$ cat config.mk
export PLATFORM = ihp-sg13g2
export DESIGN_NAME = rv_iommu_mrif_engine
export DESIGN_NICKNAME = d
export VERILOG_FILES = /design/src/rtl/rv_iommu_mrif_engine.sv
export SDC_FILE = /design/constraint.sdc
export NUM_CORES = 1
export LEC_CHECK = 0
export BUFFER_PORTS_ARGS = -buffer_cell sg13g2_buf_2
export CORE_MARGIN = 22
export CORE_UTILIZATION = 50
export DETAILED_ROUTE_END_ITERATION = 10
export GPL_ROUTABILITY_DRIVEN = 0
export PLACE_DENSITY = 0.85
export SLEW_MARGIN = 20
export SYNTH_ARGS = -nofsm -noshare
export SYNTH_HDL_FRONTEND = slang
export SYNTH_SLANG_ARGS = --single-unit
$ cat constraint.sdc
create_clock -name clk_i -period 2.1 [get_ports clk_i]
set_input_delay 0.42 -clock clk_i [delete_from_list [all_inputs] [get_ports clk_i]]
set_output_delay 0.42 -clock clk_i [all_outputs]
set_load 0.05 [all_outputs]
$ cat src/rtl/rv_iommu_mrif_engine.sv
// rtl/rv_iommu_mrif_engine.sv - MRIF interrupt-pending update and notice MSI engine
//
// Package rv_iommu: cause codes, AXI atomic encodings and the default AXI structs.
//
// Module rv_iommu_mrif_engine: sets the interrupt-pending (IP) bit of one identity in
// a memory-resident interrupt file and, if the matching interrupt-enable (IE) bit is
// set, sends the notice MSI.
//   clk_i, rst_ni               clock, asynchronous active-low reset
//   mem_req_o / mem_resp_i      AXI request / response structs
//   init_mrif_i                 start request, sampled only in IDLE
//   int_id_i                    interrupt identity (MSI data)
//   mrif_addr_i                 MRIF base, 512-byte granule number
//   notice_nid_i, notice_ppn_i  notice MSI data and page
//   busy_o                      engine not in IDLE
//   done_o, ignore_o, error_o   one-cycle completion / discard / AXI error pulses
//   cause_o                     fault cause, valid with error_o

package rv_iommu;
  localparam int unsigned CAUSE_LEN = 12;
  localparam logic [CAUSE_LEN-1:0] MSI_PT_DATA_CORRUPTION = 12'd270;

  localparam logic [5:0] ATOP_ATOMICLOAD = 6'b10_0000;
  localparam logic [5:0] ATOP_SET        = 6'b00_0011;

  typedef struct packed {
    logic [3:0]  id;
    logic [63:0] addr;
    logic [7:0]  len;
    logic [2:0]  size;
    logic [1:0]  burst;
    logic [5:0]  atop;
  } axi_aw_t;

  typedef struct packed {
    logic [3:0]  id;
    logic [63:0] addr;
    logic [7:0]  len;
    logic [2:0]  size;
    logic [1:0]  burst;
  } axi_ar_t;

  typedef struct packed {
    logic [63:0] data;
    logic [7:0]  strb;
    logic        last;
  } axi_w_t;

  typedef struct packed {
    logic [3:0] id;
    logic [1:0] resp;
  } axi_b_t;

  typedef struct packed {
    logic [3:0]  id;
    logic [63:0] data;
    logic [1:0]  resp;
    logic        last;
  } axi_r_t;

  typedef struct packed {
    axi_aw_t aw;
    logic    aw_valid;
    axi_w_t  w;
    logic    w_valid;
    logic    b_ready;
    axi_ar_t ar;
    logic    ar_valid;
    logic    r_ready;
  } axi_req_t;

  typedef struct packed {
    logic   aw_ready;
    logic   ar_ready;
    logic   w_ready;
    logic   b_valid;
    axi_b_t b;
    logic   r_valid;
    axi_r_t r;
  } axi_rsp_t;
endpackage

module rv_iommu_mrif_engine #(
  parameter type         axi_req_t  = rv_iommu::axi_req_t,
  parameter type         axi_rsp_t  = rv_iommu::axi_rsp_t,
  parameter int unsigned ID_BITS    = 11,
  parameter bit          USE_ATOMIC = 1'b0,
  parameter logic [3:0]  AR_ID      = 4'b0100,
  parameter logic [3:0]  AW_ID      = 4'b0011
) (
  input  logic                             clk_i,
  input  logic                             rst_ni,
  input  axi_rsp_t                         mem_resp_i,
  output axi_req_t                         mem_req_o,
  input  logic                             init_mrif_i,
  input  logic [31:0]                      int_id_i,
  input  logic [46:0]                      mrif_addr_i,
  input  logic [10:0]                      notice_nid_i,
  input  logic [43:0]                      notice_ppn_i,
  output logic                             busy_o,
  output logic                             done_o,
  output logic                             ignore_o,
  output logic                             error_o,
  output logic [rv_iommu::CAUSE_LEN-1:0]   cause_o
);

  typedef enum logic [3:0] {
    S_IDLE, S_IP_AR, S_IP_R, S_IP_WR, S_IP_B,
    S_AT_WR, S_AT_RSP, S_IE_AR, S_IE_R,
    S_NT_WR, S_NT_B, S_DRAIN
  } state_e;

  state_e      r_state;
  logic [10:0] r_id;
  logic [55:0] r_pptr;
  logic [63:0] r_ip;
  logic [63:0] r_ie;
  logic [43:0] r_nppn;
  logic [10:0] r_nnid;
  logic        r_beat;
  logic        r_aw_done;
  logic        r_w_done;
  logic        r_b_got;
  logic        r_r_got;
  logic        r_err;

  logic        w_id_ok;
  logic [10:0] w_id11;
  logic [63:0] w_mask;
  logic        w_ie_hit;
  logic        w_rd_hit;
  logic        w_wr_state;
  logic        w_ar_valid, w_aw_valid, w_w_valid, w_r_ready, w_b_ready;
  logic        w_ar_hs, w_aw_hs, w_w_hs, w_r_hs, w_b_hs;
  logic        w_r_err, w_b_err;
  logic        w_wr_fin;
  logic        w_at_b, w_at_r, w_at_err;
  logic        w_unused;

  // Identity 0 is reserved; bits above ID_BITS must be clear.
  assign w_id_ok  = ((int_id_i >> ID_BITS) == 32'd0) && (int_id_i != 32'd0);
  assign w_id11   = 11'(int_id_i[ID_BITS-1:0]);
  assign w_mask   = 64'd1 << r_id[5:0];
  assign w_ie_hit = |(r_ie & w_mask);
  assign w_rd_hit = |(mem_resp_i.r.data & w_mask);

  assign w_wr_state = (r_state == S_IP_WR) || (r_state == S_AT_WR) || (r_state == S_NT_WR);
  assign w_aw_valid = w_wr_state && !r_aw_done;
  assign w_w_valid  = w_wr_state && !r_w_done;
  assign w_ar_valid = (r_state == S_IP_AR) || (r_state == S_IE_AR);
  assign w_r_ready  = (r_state == S_IP_R) || (r_state == S_IE_R) || (r_state == S_DRAIN) ||
                      ((r_state == S_AT_RSP) && !r_r_got);
  assign w_b_ready  = (r_state == S_IP_B) || (r_state == S_NT_B) ||
                      ((r_state == S_AT_RSP) && !r_b_got);

  assign w_ar_hs = w_ar_valid && mem_resp_i.ar_ready;
  assign w_aw_hs = w_aw_valid && mem_resp_i.aw_ready;
  assign w_w_hs  = w_w_valid  && mem_resp_i.w_ready;
  assign w_r_hs  = w_r_ready  && mem_resp_i.r_valid;
  assign w_b_hs  = w_b_ready  && mem_resp_i.b_valid;
  assign w_r_err = mem_resp_i.r.resp != 2'b00;
  assign w_b_err = mem_resp_i.b.resp != 2'b00;

  // AW and W are issued together; each side may complete in a different cycle.
  assign w_wr_fin = (r_aw_done || w_aw_hs) && (r_w_done || w_w_hs);

  // Atomic mode: B and the AtomicLoad R beat may arrive in either order.
  assign w_at_b   = r_b_got || w_b_hs;
  assign w_at_r   = r_r_got || w_r_hs;
  assign w_at_err = r_err || (w_r_hs && w_r_err) || (w_b_hs && w_b_err);

  assign busy_o   = (r_state != S_IDLE);
  assign ignore_o = (r_state == S_IDLE) && init_mrif_i && !w_id_ok;
  assign cause_o  = error_o ? rv_iommu::MSI_PT_DATA_CORRUPTION : '0;

  assign w_unused = ^{mem_resp_i.b.id, mem_resp_i.r.id, r_id[10:6], r_ip, r_beat};

  // Completion pulses coincide with the final handshake so that IDLE follows next cycle.
  always_comb begin
    done_o  = 1'b0;
    error_o = 1'b0;
    case (r_state)
      S_IP_R:   error_o = w_r_hs && w_r_err;
      S_IP_B: begin
        error_o = w_b_hs && w_b_err;
        done_o  = w_b_hs && !w_b_err && !w_ie_hit;
      end
      S_AT_RSP: error_o = !r_err && ((w_r_hs && w_r_err) || (w_b_hs && w_b_err));
      S_IE_R: begin
        error_o = w_r_hs && w_r_err;
        done_o  = w_r_hs && !w_r_err && !w_rd_hit;
      end
      S_NT_B: begin
        error_o = w_b_hs && w_b_err;
        done_o  = w_b_hs && !w_b_err;
      end
      default: ;
    endcase
  end

  // Payloads come only from registers, so they stay stable while a valid is held.
  always_comb begin
    mem_req_o          = '0;
    mem_req_o.aw_valid = w_aw_valid;
    mem_req_o.w_valid  = w_w_valid;
    mem_req_o.ar_valid = w_ar_valid;
    mem_req_o.r_ready  = w_r_ready;
    mem_req_o.b_ready  = w_b_ready;

    mem_req_o.aw.id    = AW_ID;
    mem_req_o.aw.burst = 2'b01;
    mem_req_o.aw.len   = 8'd0;
    mem_req_o.w.last   = 1'b1;
    if (r_state == S_NT_WR) begin
      mem_req_o.aw.addr = 64'({r_nppn, 12'b0});
      mem_req_o.aw.size = 3'd2;
      mem_req_o.w.data  = {32'b0, 21'b0, r_nnid};
      mem_req_o.w.strb  = 8'h0F;
    end else begin
      mem_req_o.aw.addr = 64'(r_pptr);
      mem_req_o.aw.size = 3'd3;
      mem_req_o.w.strb  = 8'hFF;
      if (USE_ATOMIC) begin
        mem_req_o.aw.atop = rv_iommu::ATOP_ATOMICLOAD | rv_iommu::ATOP_SET;
        mem_req_o.w.data  = w_mask;
      end else begin
        mem_req_o.w.data  = r_ip | w_mask;
      end
    end

    mem_req_o.ar.id    = AR_ID;
    mem_req_o.ar.size  = 3'd3;
    mem_req_o.ar.burst = 2'b01;
    if (USE_ATOMIC) begin
      mem_req_o.ar.addr = 64'(r_pptr) + 64'd8;
      mem_req_o.ar.len  = 8'd0;
    end else begin
      mem_req_o.ar.addr = 64'(r_pptr);
      mem_req_o.ar.len  = 8'd1;
    end
  end

  always_ff @(posedge clk_i or negedge rst_ni) begin
    if (!rst_ni) begin
      r_state   <= S_IDLE;
      r_id      <= '0;
      r_pptr    <= '0;
      r_ip      <= '0;
      r_ie      <= '0;
      r_nppn    <= '0;
      r_nnid    <= '0;
      r_beat    <= 1'b0;
      r_aw_done <= 1'b0;
      r_w_done  <= 1'b0;
      r_b_got   <= 1'b0;
      r_r_got   <= 1'b0;
      r_err     <= 1'b0;
    end else begin
      case (r_state)
        S_IDLE: begin
          if (init_mrif_i && w_id_ok) begin
            r_id      <= w_id11;
            r_pptr    <= {mrif_addr_i, w_id11[10:6], 4'b0};
            r_nppn    <= notice_ppn_i;
            r_nnid    <= notice_nid_i;
            r_beat    <= 1'b0;
            r_aw_done <= 1'b0;
            r_w_done  <= 1'b0;
            r_b_got   <= 1'b0;
            r_r_got   <= 1'b0;
            r_err     <= 1'b0;
            r_state   <= USE_ATOMIC ? S_AT_WR : S_IP_AR;
          end
        end
        S_IP_AR: if (w_ar_hs) r_state <= S_IP_R;
        S_IP_R: begin
          if (w_r_hs) begin
            if (!r_beat) r_ip <= mem_resp_i.r.data;
            else         r_ie <= mem_resp_i.r.data;
            r_beat <= 1'b1;
            if (w_r_err)                r_state <= mem_resp_i.r.last ? S_IDLE : S_DRAIN;
            else if (mem_resp_i.r.last) r_state <= S_IP_WR;
          end
        end
        S_IP_WR, S_AT_WR, S_NT_WR: begin
          if (w_aw_hs) r_aw_done <= 1'b1;
          if (w_w_hs)  r_w_done  <= 1'b1;
          if (w_wr_fin) begin
            r_aw_done <= 1'b0;
            r_w_done  <= 1'b0;
            case (r_state)
              S_IP_WR: r_state <= S_IP_B;
              S_AT_WR: r_state <= S_AT_RSP;
              default: r_state <= S_NT_B;
            endcase
          end
        end
        S_IP_B: begin
          if (w_b_hs) r_state <= (!w_b_err && w_ie_hit) ? S_NT_WR : S_IDLE;
        end
        S_AT_RSP: begin
          r_b_got <= w_at_b;
          r_r_got <= w_at_r;
          r_err   <= w_at_err;
          if (w_at_b && w_at_r) r_state <= w_at_err ? S_IDLE : S_IE_AR;
        end
        S_IE_AR: if (w_ar_hs) r_state <= S_IE_R;
        S_IE_R: begin
          if (w_r_hs) begin
            r_ie    <= mem_resp_i.r.data;
            r_state <= (!w_r_err && w_rd_hit) ? S_NT_WR : S_IDLE;
          end
        end
        S_NT_B:  if (w_b_hs) r_state <= S_IDLE;
        S_DRAIN: if (w_r_hs && mem_resp_i.r.last) r_state <= S_IDLE;
        default: r_state <= S_IDLE;
      endcase
    end
  end

endmodule

======== Word level (Yosys, flattened, before mapping) ========
Cells that the tools add are included.
cells by class
  order comparisons ....................... 0
  $add $sub $neg .......................... 0
  bitwise logic cells ..................... 4
  multipliers ............................. 0
  shift operators ......................... 1
  div/mod/pow operators ................... 0
  eq/ne operators ......................... 25
  reduce and logical (&&, ||, !) cells .... 73
  muxes and demuxes ....................... 40
operators with widths
  operator                                           count
  two-way mux 64 bit                                 3
  AND 64 bit                                         2
  case mux 64 bit (2 select lines)                   1
  OR reduction 64 bit                                2
  two-way mux 72 bit                                 1
  bitwise OR 64 bit                                  1
  left shift 1 x 6 -> 64 bit (first input constant)  1
  two-way mux 4 bit                                  15
  two-way mux 56 bit                                 1
  case mux 4 bit (10 select lines)                   1
  zero test 32 bit                                   1
  nonzero test 32 bit                                1
  logical AND 1 bit                                  25
  == test 4 x 3 -> 1 bit (second input constant)     4
  == test 4 bit (second input constant)              4
  inequality test 2 bit (second input constant)      8
  logical OR 1 bit                                   15
  case mux 1 bit (2 select lines)                    6
  AND reduction 3 bit                                4
  nonzero test 2 bit                                 6
  AND reduction 11 bit                               1
  zero test 1 bit                                    10
  two-way mux 9 bit                                  1
  inequality test 3 bit (second input constant)      3
  14 further kinds                                   26
storage, ports and cells
  bits in writable memories ............... 0
  output and inout bits ................... 262
  word-level logic and storage cells ...... 156
  input port bits ......................... 219
  register bits ........................... 251
  memories kept ........................... 0
  ROM bits ................................ 0
  latch bits .............................. 0

======== Longest topological paths before layout ========
Gate-level depths: netlist (run 1).
  depth after elaboration ................. 11
  mapped depth ............................ 11

======== Worst setup path before layout (run 1) ========
Ideal clock, no wire load.
  path type ............................... reg2out
  from .................................... register r_state[3]
  to ...................................... output cause_o[1] (netlist bit)
  data required time ...................... 1680 ps
  slack ................................... 134 ps
  cell stages (with the launch flop) ...... 9
  arrival time ............................ 1546 ps
  cells stage by stage .................... dfrbpq_1 > buf_4 > buf_2 > nand2b_1 > a21o_1 > a21oi_1 > a22oi_1 > o21ai_1 > buf_1
on the way
  elaborated cells on any way between the ends .. 23
RTL lines
  what                                                   RTL line       source
  start, declared                                        112            state_e r_state;
  start signal, assigned                                 271            r_state <= USE_ATOMIC ? S_AT_WR : S_IP_AR;
  start signal, assigned                                 280            if (w_r_err) r_state <= mem_resp_i.r.last ? S_IDLE : S_DRAIN;
  start signal, assigned                                 298            if (w_b_hs) r_state <= (!w_b_err && w_ie_hit) ? S_NT_WR : S_IDLE;
  == test 4 x 3 -> 1 bit, or another cell as far along   152            assign w_b_ready = (r_state == S_IP_B) || (r_state == S_NT_B) ||
  logical OR 1 bit or logical AND 1 bit (tied branches)  152, 153
  logical OR 1 bit *                                     152
  net w_b_ready                                          132            logic w_ar_valid, w_aw_valid, w_w_valid, w_r_ready, w_b_ready;
  logical AND 1 bit *                                    159            assign w_b_hs = w_b_ready && mem_resp_i.b_valid;
  logical AND 1 bit *                                    184, 187, 193
  logical OR 1 bit                                       187            S_AT_RSP: error_o = !r_err && ((w_r_hs && w_r_err) || (w_b_hs && w_b_err));
  logical AND 1 bit                                      187
  case mux 1 bit (3 select lines) *                      181            case (r_state)
  net error_o                                            102            output logic error_o,
  two-way mux 9 bit *                                    173            assign cause_o = error_o ? rv_iommu::MSI_PT_DATA_CORRUPTION : '0;
  end, declared                                          103            output logic [rv_iommu::CAUSE_LEN-1:0] cause_o
The timed path passes the listed nets; every way through them passes the cells marked *.

======== Worst setup path after layout (run 1) ========
  from .................................... register r_id[0]
  to ...................................... output done_o
on the way
  cells in the longest elaborated chain, start to end .. 6
  elaborated cells on any way between the ends .. 10
ends and longest elaborated chain
  what                                           RTL line  source
  start, declared                                113       logic [10:0] r_id;
  start signal, assigned                         261       r_id <= w_id11;
  left shift 1 x 6 -> 64 bit *                   142       assign w_mask = 64'd1 << r_id[5:0];
  AND 64 bit, on equally long branches           144, 143
  OR reduction 64 bit, on equally long branches  144, 143
  zero test 1 bit, on equally long branches      190, 185
  logical AND 1 bit, on equally long branches    190, 185
  case mux 1 bit (3 select lines) *              181
  end, declared                                  100       output logic done_o,
Mark *: on every way between the ends. The rest lies on a longest branch, timed or not.

==> metrics.md, run 1 <==
| Metric | Value |
|---|---|
| Min-Delay Startpoint | r_b_got |
| Metal2 WL | 34,000 um |
| Number of max-capacitance violations reported | 0 |
| Root buffer selected by CTS | sg13g2_buf_8 |
| Final critical path time including I/O delays and setup | 2560 ps |
| Core region area | 0.0484 mm^2 |
| Pins over their fanout limit | 0 |
| Pre-Repair DR Iteration Count | 5 |
| Worst Setup End Kind | output port |
| Register-to-Register Path Depth | 13 |
| Register-to-register setup slack | -80 ps |
| Initial Utilization | 50.5% |
| Setup repair after global routing missed its margin | yes |
| Peak Freq | 390 MHz |
| Most common cell in the netlist | sg13g2_mux2_1 |
| Die width | 265 um |
| CTS clk-pin slew, worst paths | 30 ps |
| Area share of the largest cell type after synthesis | 50.3% |
| Metal4 WL | 4320 um |
| Worst IR drop on VDD | 0.0123 V |
| Ant. Diodes | 0 |
| CTS tree | built |
| Worst reg2reg path endpoint | r_state[3] |
| Number of violations reported at the end of detailed-routing iteration 0 | 857 |
| Tapcell Cnt | 0 |
| Worst path slowest cell | sg13g2_nand4_1 |
| Final Setup Violations | 3 |
| Top area cells in the synthesized netlist | sg13g2_dfrbpq_1 50%, sg13g2_mux2_1 22%, sg13g2_buf_1 3.3%, sg13g2_a21oi_1 3.2%, sg13g2_nor2_1 2.7% |
| Worst endpoint data arrival time | 2140 ps |
| Number of distinct library cell variants in the gate-level netlist after synthesis | 42 |
| Number of routed nets with antenna violations | 0 |
| Setup TNS Final | -624 ps |
| Share of synthesized area occupied by flip-flops and latches | 50.3% |
| Family of cells with the greatest summed delay on the critical path | simple AND/OR/NAND/NOR gates |
| Final net count | 2,063 |
| Clock sink total | 251 |
| Post-Layout Inst Area | 0.0310 mm^2 |
| Amount of wire on Metal3 after detailed routing | 34,200 um |
| WL per Instance | 39.4 um |
| CTS Buf Count | 41 |
| First-pass GRT wire length | 100,000 um |
| Violations in the final reports | negative setup slack |
| Setup clock skew after layout | 12.6 ps |
| Critical path capture point | done_o |
| Number of H-tree branching levels | 3 |
| Worst Path Buf+Inv | 4 |
| Hold Crit Class | reg2reg |
| Leakage dissipation | 1360 nW |
| Slew at the pin closest to its max-slew limit | 533 ps |
| Cell area after synthesis | 0.0244 mm^2 |
| Worst slew margin relative to its limit | 78.7% |
| Critical register-to-register path startpoint | r_id[0] |
| Result of the run | finished with violations |
| DR vias | 12,095 |
| Data required time of the critical path | 1680 ps |
| Cell-by-cell trace of the critical path | buf_8, buf_8, nand4_1, o21ai_1, a221oi_1, nor3_2, nor4_2, nand4_1, buf_2, o21ai_1, buf_4 |
| P per Cell Area | 464 mW/mm^2 |
| Commonest cells in the synthesized netlist | 299 x sg13g2_mux2_1, 251 x sg13g2_dfrbpq_1, 112 x sg13g2_buf_1 |
| Cell depth of the worst setup path | 11 |
| Detailed-route vias per instance | 6.56 |
| Post-Synthesis Cells | 1,257 |
| Clock latency of the later-clocked register in the worst-skew pair | 290 ps |
| HPWL after DPL | 57,200 um |
| Longest Clk Path Bufs | 3 |
| Die footprint | 0.0703 mm^2 |
| Post-synthesis sequential element count | 251 |
| Number of placement rows | 58 |
| Top flip-flop cell by instance count after synthesis | sg13g2_dfrbpq_1 |
| Avg Synthesized Cell Area | 19.4 um^2 |
| Pins over their slew limit | 0 |
| Maximum number of pins on one net before global-route repair | 9 |
| Ratio of final minimum period to clock period | 122% |
| Post-Route WL | 72,500 um |
| Layout overhead on the synthesized area | 27.0% |
| Top Ports | 481 |
| Startpoint type of the worst setup path | flop |
| Initial antenna violation count | 0 |
| Area post-placement | 0.0286 mm^2 |
| Maximum net fanout on the critical path | 7 |
| Final hold violations | 0 |
| Category of the most critical setup path | reg2out |
| Setup Slack @ Placement | -136 ps |
| Overall die height | 265 um |
| YS warnings | 1 |
| Total DRC errors in the routed layout | 0 |
| Critical path startpoint | r_id[0] |
| Ratio of cells with drive above 1 in the final layout | 31.3% |
| Max stage delay on crit path | 320 ps |
| Overflow after GRT | 0 |
| Vias in the first global route | 12,061 |
| Port buffer count | 396 |
| Dominant cell type by area after synthesis | sg13g2_dfrbpq_1 |
| Global-route total usage across every layer | 12.7% |
| Final worst setup slack | -461 ps |
[metal layers]
metal | part of all wire [%] | vias to the layer above | global-route usage (%)
Metal2 | 47 | 5853 | 29.9
Metal4 | 6.0 | 16 | 0.799
Metal3 | 47 | 591 | 21.1
Metal1 | - | 5635 | -
Metal5 | 0.094 | - | 0.0148
[worst min-delay path by stage]
stage | end | slack [ps] | cells after the start
after global placement | r_w_done | 280 | 2
final | r_b_got | 300 | 2
after floorplan | r_b_got | 270 | 2
after global routing | r_pptr[36] | 290 | 2
after detailed placement | r_aw_done | 290 | 2
after CTS | r_nnid[3] | 290 | 3
[placed cells by master, fill, tap and decap left out, types with 15 or more instances in the layout]
cell,count
sg13g2_nor3_1,15
sg13g2_inv_1,16
sg13g2_nand2_1,44
sg13g2_a21oi_1,84
sg13g2_mux2_1,299
sg13g2_dfrbpq_1,244
sg13g2_o21ai_1,40
sg13g2_nand4_1,15
sg13g2_nor2_1,87
sg13g2_and2_1,24
sg13g2_tielo,62
sg13g2_buf_8,34
sg13g2_buf_4,24
sg13g2_a22oi_1,36
sg13g2_buf_2,434
sg13g2_nand3_1,29
sg13g2_buf_16,33
sg13g2_nor2b_1,19
sg13g2_buf_1,166
sg13g2_nand2b_1,20
[where the power goes]
group          internal, mW  switching (mW)
Combinational          1.23            1.43
Clock                  2.59            1.42
Sequential             7.40           0.311
Total                  11.2            3.17
[stage by stage]
stage	std cells	util (%)	power (mW)	hold WS, ps
5_1_grt	1843	64.1	14.8	287
4_1_cts	1828	63.5	14.3	288
3_3_place_gp	1763	59.1	10.2	284
3_5_place_dp	1763	59.1	10.3	293
2_1_floorplan	1331	-	9.52	272
6_report	1843	64.1	14.4	302
[cell families (layout without fill, tap and decap cells)]
logic type,Yosys count,count (layout),synth area share [%]
compound gates,177,177,7.08
xor+xnor,2,2,0.119
simple gates,327,327,12.1
mux,300,300,22.4
flops,251,251,50.3
buf+inv,198,710,8.02
other cells,2,76,0.0594
[worst register-to-register path, stage by stage, from the launching register on]
cell             delay, ps
sg13g2_dfrbpq_2        230
sg13g2_buf_8           100
sg13g2_buf_8            80
sg13g2_nand4_1          70
sg13g2_o21ai_1          90
sg13g2_a221oi_1        200
sg13g2_nor3_2          100
sg13g2_nor4_2          230
sg13g2_nand4_1         320
sg13g2_buf_2           160
sg13g2_buf_1            80
sg13g2_buf_1            70
sg13g2_a221oi_1        210
sg13g2_a22oi_1         100
[flip-flops by register name (all words and copies together), names as in the netlist]
name	cells
r_ie	64
r_ip	64
r_nnid	11
r_pptr	52
r_id	6
r_err	1
r_nppn	44
r_beat	1
r_aw_done	1
r_w_done	1
r_r_got	1
r_state	4
r_b_got	1
[what timing repair did]
action                                  in CTS  in global routing
pin swaps                                   20                 18
endpoints found under the setup margin      11                 37
setup buffers                               23                 15
hold buffers                                 0                  0
endpoints found under the hold margin        0                  0
cloned                                       0                  0
resized for setup                           51                 34
[cell type report]
class	instances	area [um^2]
tie cells	76	552
fillers	2154	17400
multi-input cells	806	10300
repair buffers	649	6080
inverters	19	112
flip-flops and latches	251	12300
clock buffers	42	1710
No activity file was read; power rests on OpenSTA's default activity.
==> run 2: changes to the inputs <==
--- a/config.mk
+++ b/config.mk
@@ -11,7 +11,7 @@
 export DETAILED_ROUTE_END_ITERATION = 10
 export GPL_ROUTABILITY_DRIVEN = 0
 export PLACE_DENSITY = 0.85
-export SLEW_MARGIN = 20
+export SLEW_MARGIN = 5
 export SYNTH_ARGS = -nofsm -noshare
 export SYNTH_HDL_FRONTEND = slang
 export SYNTH_SLANG_ARGS = --single-unit
==> constraint.sdc (replaced) <==
create_clock -name clk_i -period 2.9 [get_ports clk_i]
set_input_delay 0.58 -clock clk_i [delete_from_list [all_inputs] [get_ports clk_i]]
set_output_delay 0.58 -clock clk_i [all_outputs]
set_load 0.05 [all_outputs]
==> run 2 against run 1 <==
Against the previous run:
- the flow now finishes without violations
- clock-buffer cell count unchanged
- sequential share of layout area up 1.7 points
- first-iteration DRC count shrank 0.12%
- global-route usage fell by 0.31 points
- flip-flop and latch count is the same
- clock skew is 1.8 ps lower
- hold slack improved by 5.3 ps
==> metrics.md, run 2 (synthesis gave the netlist of run 1 again) <==
| Metric | Value |
|---|---|
| Result of the run | complete, no violations |
| Longest Clk Path Bufs | 3 (unchanged) |
| Total DRC errors in the routed layout | 0 (unchanged) |
| Register-to-register setup slack | 790 ps (+870 ps) |
| Detailed-route vias per instance | 6.57 (about the same) |
| Worst Setup End Kind | output port |
| CTS tree | built |
| Layout overhead on the synthesized area | 21.5% |
| Cell-internal power | 8.06 mW (-28%) |
| Number of filler cells placed in the layout | 2,270 (+5.4%) |
| Ratio of cells with drive above 1 in the final layout | 27.4% (-3.9 points) |
| Worst reg2reg path endpoint | r_state[3] |
| Layout Utilization | 61.4% (-2.7 points) |
| Share of total power in sequential cells | 54.1% (+0.5 points) |
| Largest registers ranked by flip-flop count | r_ie: 64 flops, r_ip: 64 flops, r_pptr: 52 flops |
| Pins over their fanout limit | 0 (unchanged) |
| Register-to-Register Path Depth | 11 (-2) |
| Post-Route WL | 69,300 um (-4.4%) |
| Top Ports | 481 (unchanged) |
| Worst slew margin relative to its limit | 78.0% (-0.70 points) |
| Die footprint | 0.0703 mm^2 (unchanged) |
| Global-route total usage across every layer | 12.4% (-0.31 points) |
| Number of max-capacitance violations reported | 0 (unchanged) |
| First-pass GRT wire length | 97,400 um (-2.7%) |
| CTS clk-pin slew, worst paths | 30 ps (about the same) |
| Hold Crit Class | reg2reg |
| WL per Instance | 39.5 um (+0.26%) |
| Final critical path time including I/O delays and setup | 2830 ps |
| Worst endpoint data arrival time | 2250 ps (+110 ps) |
| WHS Endpoint | r_b_got |
| Core region area | 0.0484 mm^2 (unchanged) |
| Combinational group share of total power | 17.8% (-0.7 points) |
| Maximum number of pins on one net before global-route repair | 9 (unchanged) |
| Most frequent standard cell in the layout excluding fill and tap cells | sg13g2_buf_2 |
| Busiest layer in global routing | Metal2 |
| Number of placement rows | 58 (unchanged) |
| HPWL after DPL | 56,400 um (-1.4%) |
| Pins over their slew limit | 0 (unchanged) |
| Setup TNS Final | 0 ps (+624 ps) |
| Ant. Diodes | 0 (unchanged) |
| Overall die height | 265 um (unchanged) |
| Peak Freq | 354 MHz |
| DR vias | 11,542 (-4.6%) |
| Die width | 265 um (unchanged) |
| Switching power as a share of total power | 22.0% (-0.030 points) |
| Relative contribution of the clock network to total power | 28.1% (+0.2 points) |
| Metal2 WL | 32,300 um (-5.0%) |
| Metal4 WL | 3820 um (-12%) |
| Ratio of final minimum period to clock period | 97.4% |
| Clock sink total | 251 (unchanged) |
| Critical register-to-register path startpoint | r_id[5] |
| Net switching power figure | 2.27 mW (-28%) |
| Startpoint type of the worst setup path | flop |
| Instance count along the most critical hold path | 2 (unchanged) |
| Min-Delay Startpoint | r_b_got |
| Slew at the pin closest to its max-slew limit | 551 ps (+17.6 ps) |
| Tapcell Cnt | 0 (unchanged) |
| Metal2 Usage GRT | 28.7% (-1.1 points) |
| Amount of wire on Metal3 after detailed routing | 33,100 um (-3.1%) |
| Initial antenna violation count | 0 (unchanged) |
| Data required time of the critical path | 2320 ps (+640 ps) |
| Port buffer count | 396 (unchanged) |
| Setup Slack @ Placement | 393 ps (+529 ps) |
| Category of the most critical setup path | reg2out |
| Pre-Repair DR Iteration Count | 5 (unchanged) |
| Overall power of the completed layout | 10.3 mW (-28%) |
| Final net count | 1,977 (-4.2%) |
| Vias in the first global route | 11,675 (-3.2%) |
| Overflow after GRT | 0 (unchanged) |
| Grt Metal4 use | 1.01% (+0.21 points) |
| Number of routed nets with antenna violations | 0 (unchanged) |
| Metal3 Use GR | 20.7% (-0.37 points) |
| Root buffer selected by CTS | sg13g2_buf_8 |
| Number of H-tree branching levels | 3 (unchanged) |
| P per Cell Area | 348 mW/mm^2 (-25%) |
| Final Setup Violations | 0 (-3) |
| Number of violations reported at the end of detailed-routing iteration 0 | 856 (-0.12%) |
| Worst IR drop on VDD | 0.00712 V (-42%) |
| Initial Utilization | 50.5% (unchanged) |
| Most frequent cells in the layout | 407 x sg13g2_buf_2, 299 x sg13g2_mux2_1, 249 x sg13g2_dfrbpq_1 |
| Clock latency of the later-clocked register in the worst-skew pair | 300 ps (about the same) |
| Cts hold-fix bufs | 0 (unchanged) |
| Setup clock skew after layout | 10.8 ps (-1.77 ps) |
| Leakage dissipation | 1410 nW (+3.8%) |
| Maximum net fanout on the critical path | 8 (+1) |
| Final worst setup slack | 74.5 ps (+536 ps) |
| Final hold violations | 0 (unchanged) |
| CTS Buf Count | 41 (unchanged) |
run 2: cell count changes in the layout (fill, tap and decap cells not counted), sizes merged:
cell  previous run  this run
buf            691       605
run 2: what timing repair did:
action	4_1_cts	5_1_grt
hold endpoints to repair	0	0
setup buffers	0	1
gates resized for setup	0	7
endpoints found under the setup margin	0	1
run 2: critical path, stage by stage, from the launching register on:
cell and delay, ps:
sg13g2_dfrbpq_1 220, sg13g2_buf_1 210, sg13g2_buf_1 220, sg13g2_buf_1 140
sg13g2_mux2_1 170, sg13g2_nand2_1 40, sg13g2_o21ai_1 70, sg13g2_nor4_1 220
sg13g2_nand4_1 200, sg13g2_buf_1 170, sg13g2_o21ai_1 110, sg13g2_buf_2 180
run 2: how the worst max path moves through the flow:
stage                  start          to  slack [ps]
3_3_place_gp         r_id[1]      done_o         410
2_1_floorplan  mem_resp_i[1]  cause_o[1]         700
3_5_place_dp         r_id[5]      done_o         390
4_1_cts              r_id[5]      done_o          50
6_report             r_id[5]      done_o          70
5_1_grt              r_id[3]      done_o          -5
run 2: layout make-up:
class	count	area [um^2]	share of cell area (%)
Clock buffer	42	1710	5.75
Multi-Input combinational cell	806	10200	34.3
Tie cell	76	552	1.86
Sequential cell	251	12300	41.4
Inverter	19	107	0.360
Timing Repair Buffer	563	4860	16.4
run 2: metal layers:
| layer | up-vias | part of all wire (%) |
|---|---|---|
| Metal2 | 5514 | 47 |
| Metal4 | 13 | 5.5 |
| Metal5 | - | 0.16 |
| Metal1 | 5464 | - |
| Metal3 | 551 | 48 |
run 2: per-stage QoR:
step                      cell area (um^2)  hold WS (ps)  cells
final                                29700           307   1757
after global routing                 29700           322   1757
after CTS                            29700           303   1756
after detailed placement             28000           293   1714
after global placement               28000           285   1712
after floorplan                      25000           272   1331
run 2: power groups by stage:
stage,Sequential [mW],Clock [mW],Combinational [mW]
2_1_floorplan,5.50,0,1.39
3_3_place_gp,5.60,0,1.75
3_5_place_dp,5.62,0,1.80
4_1_cts,5.59,2.89,1.81
5_1_grt,5.62,3.02,1.95
6_report,5.59,2.91,1.84
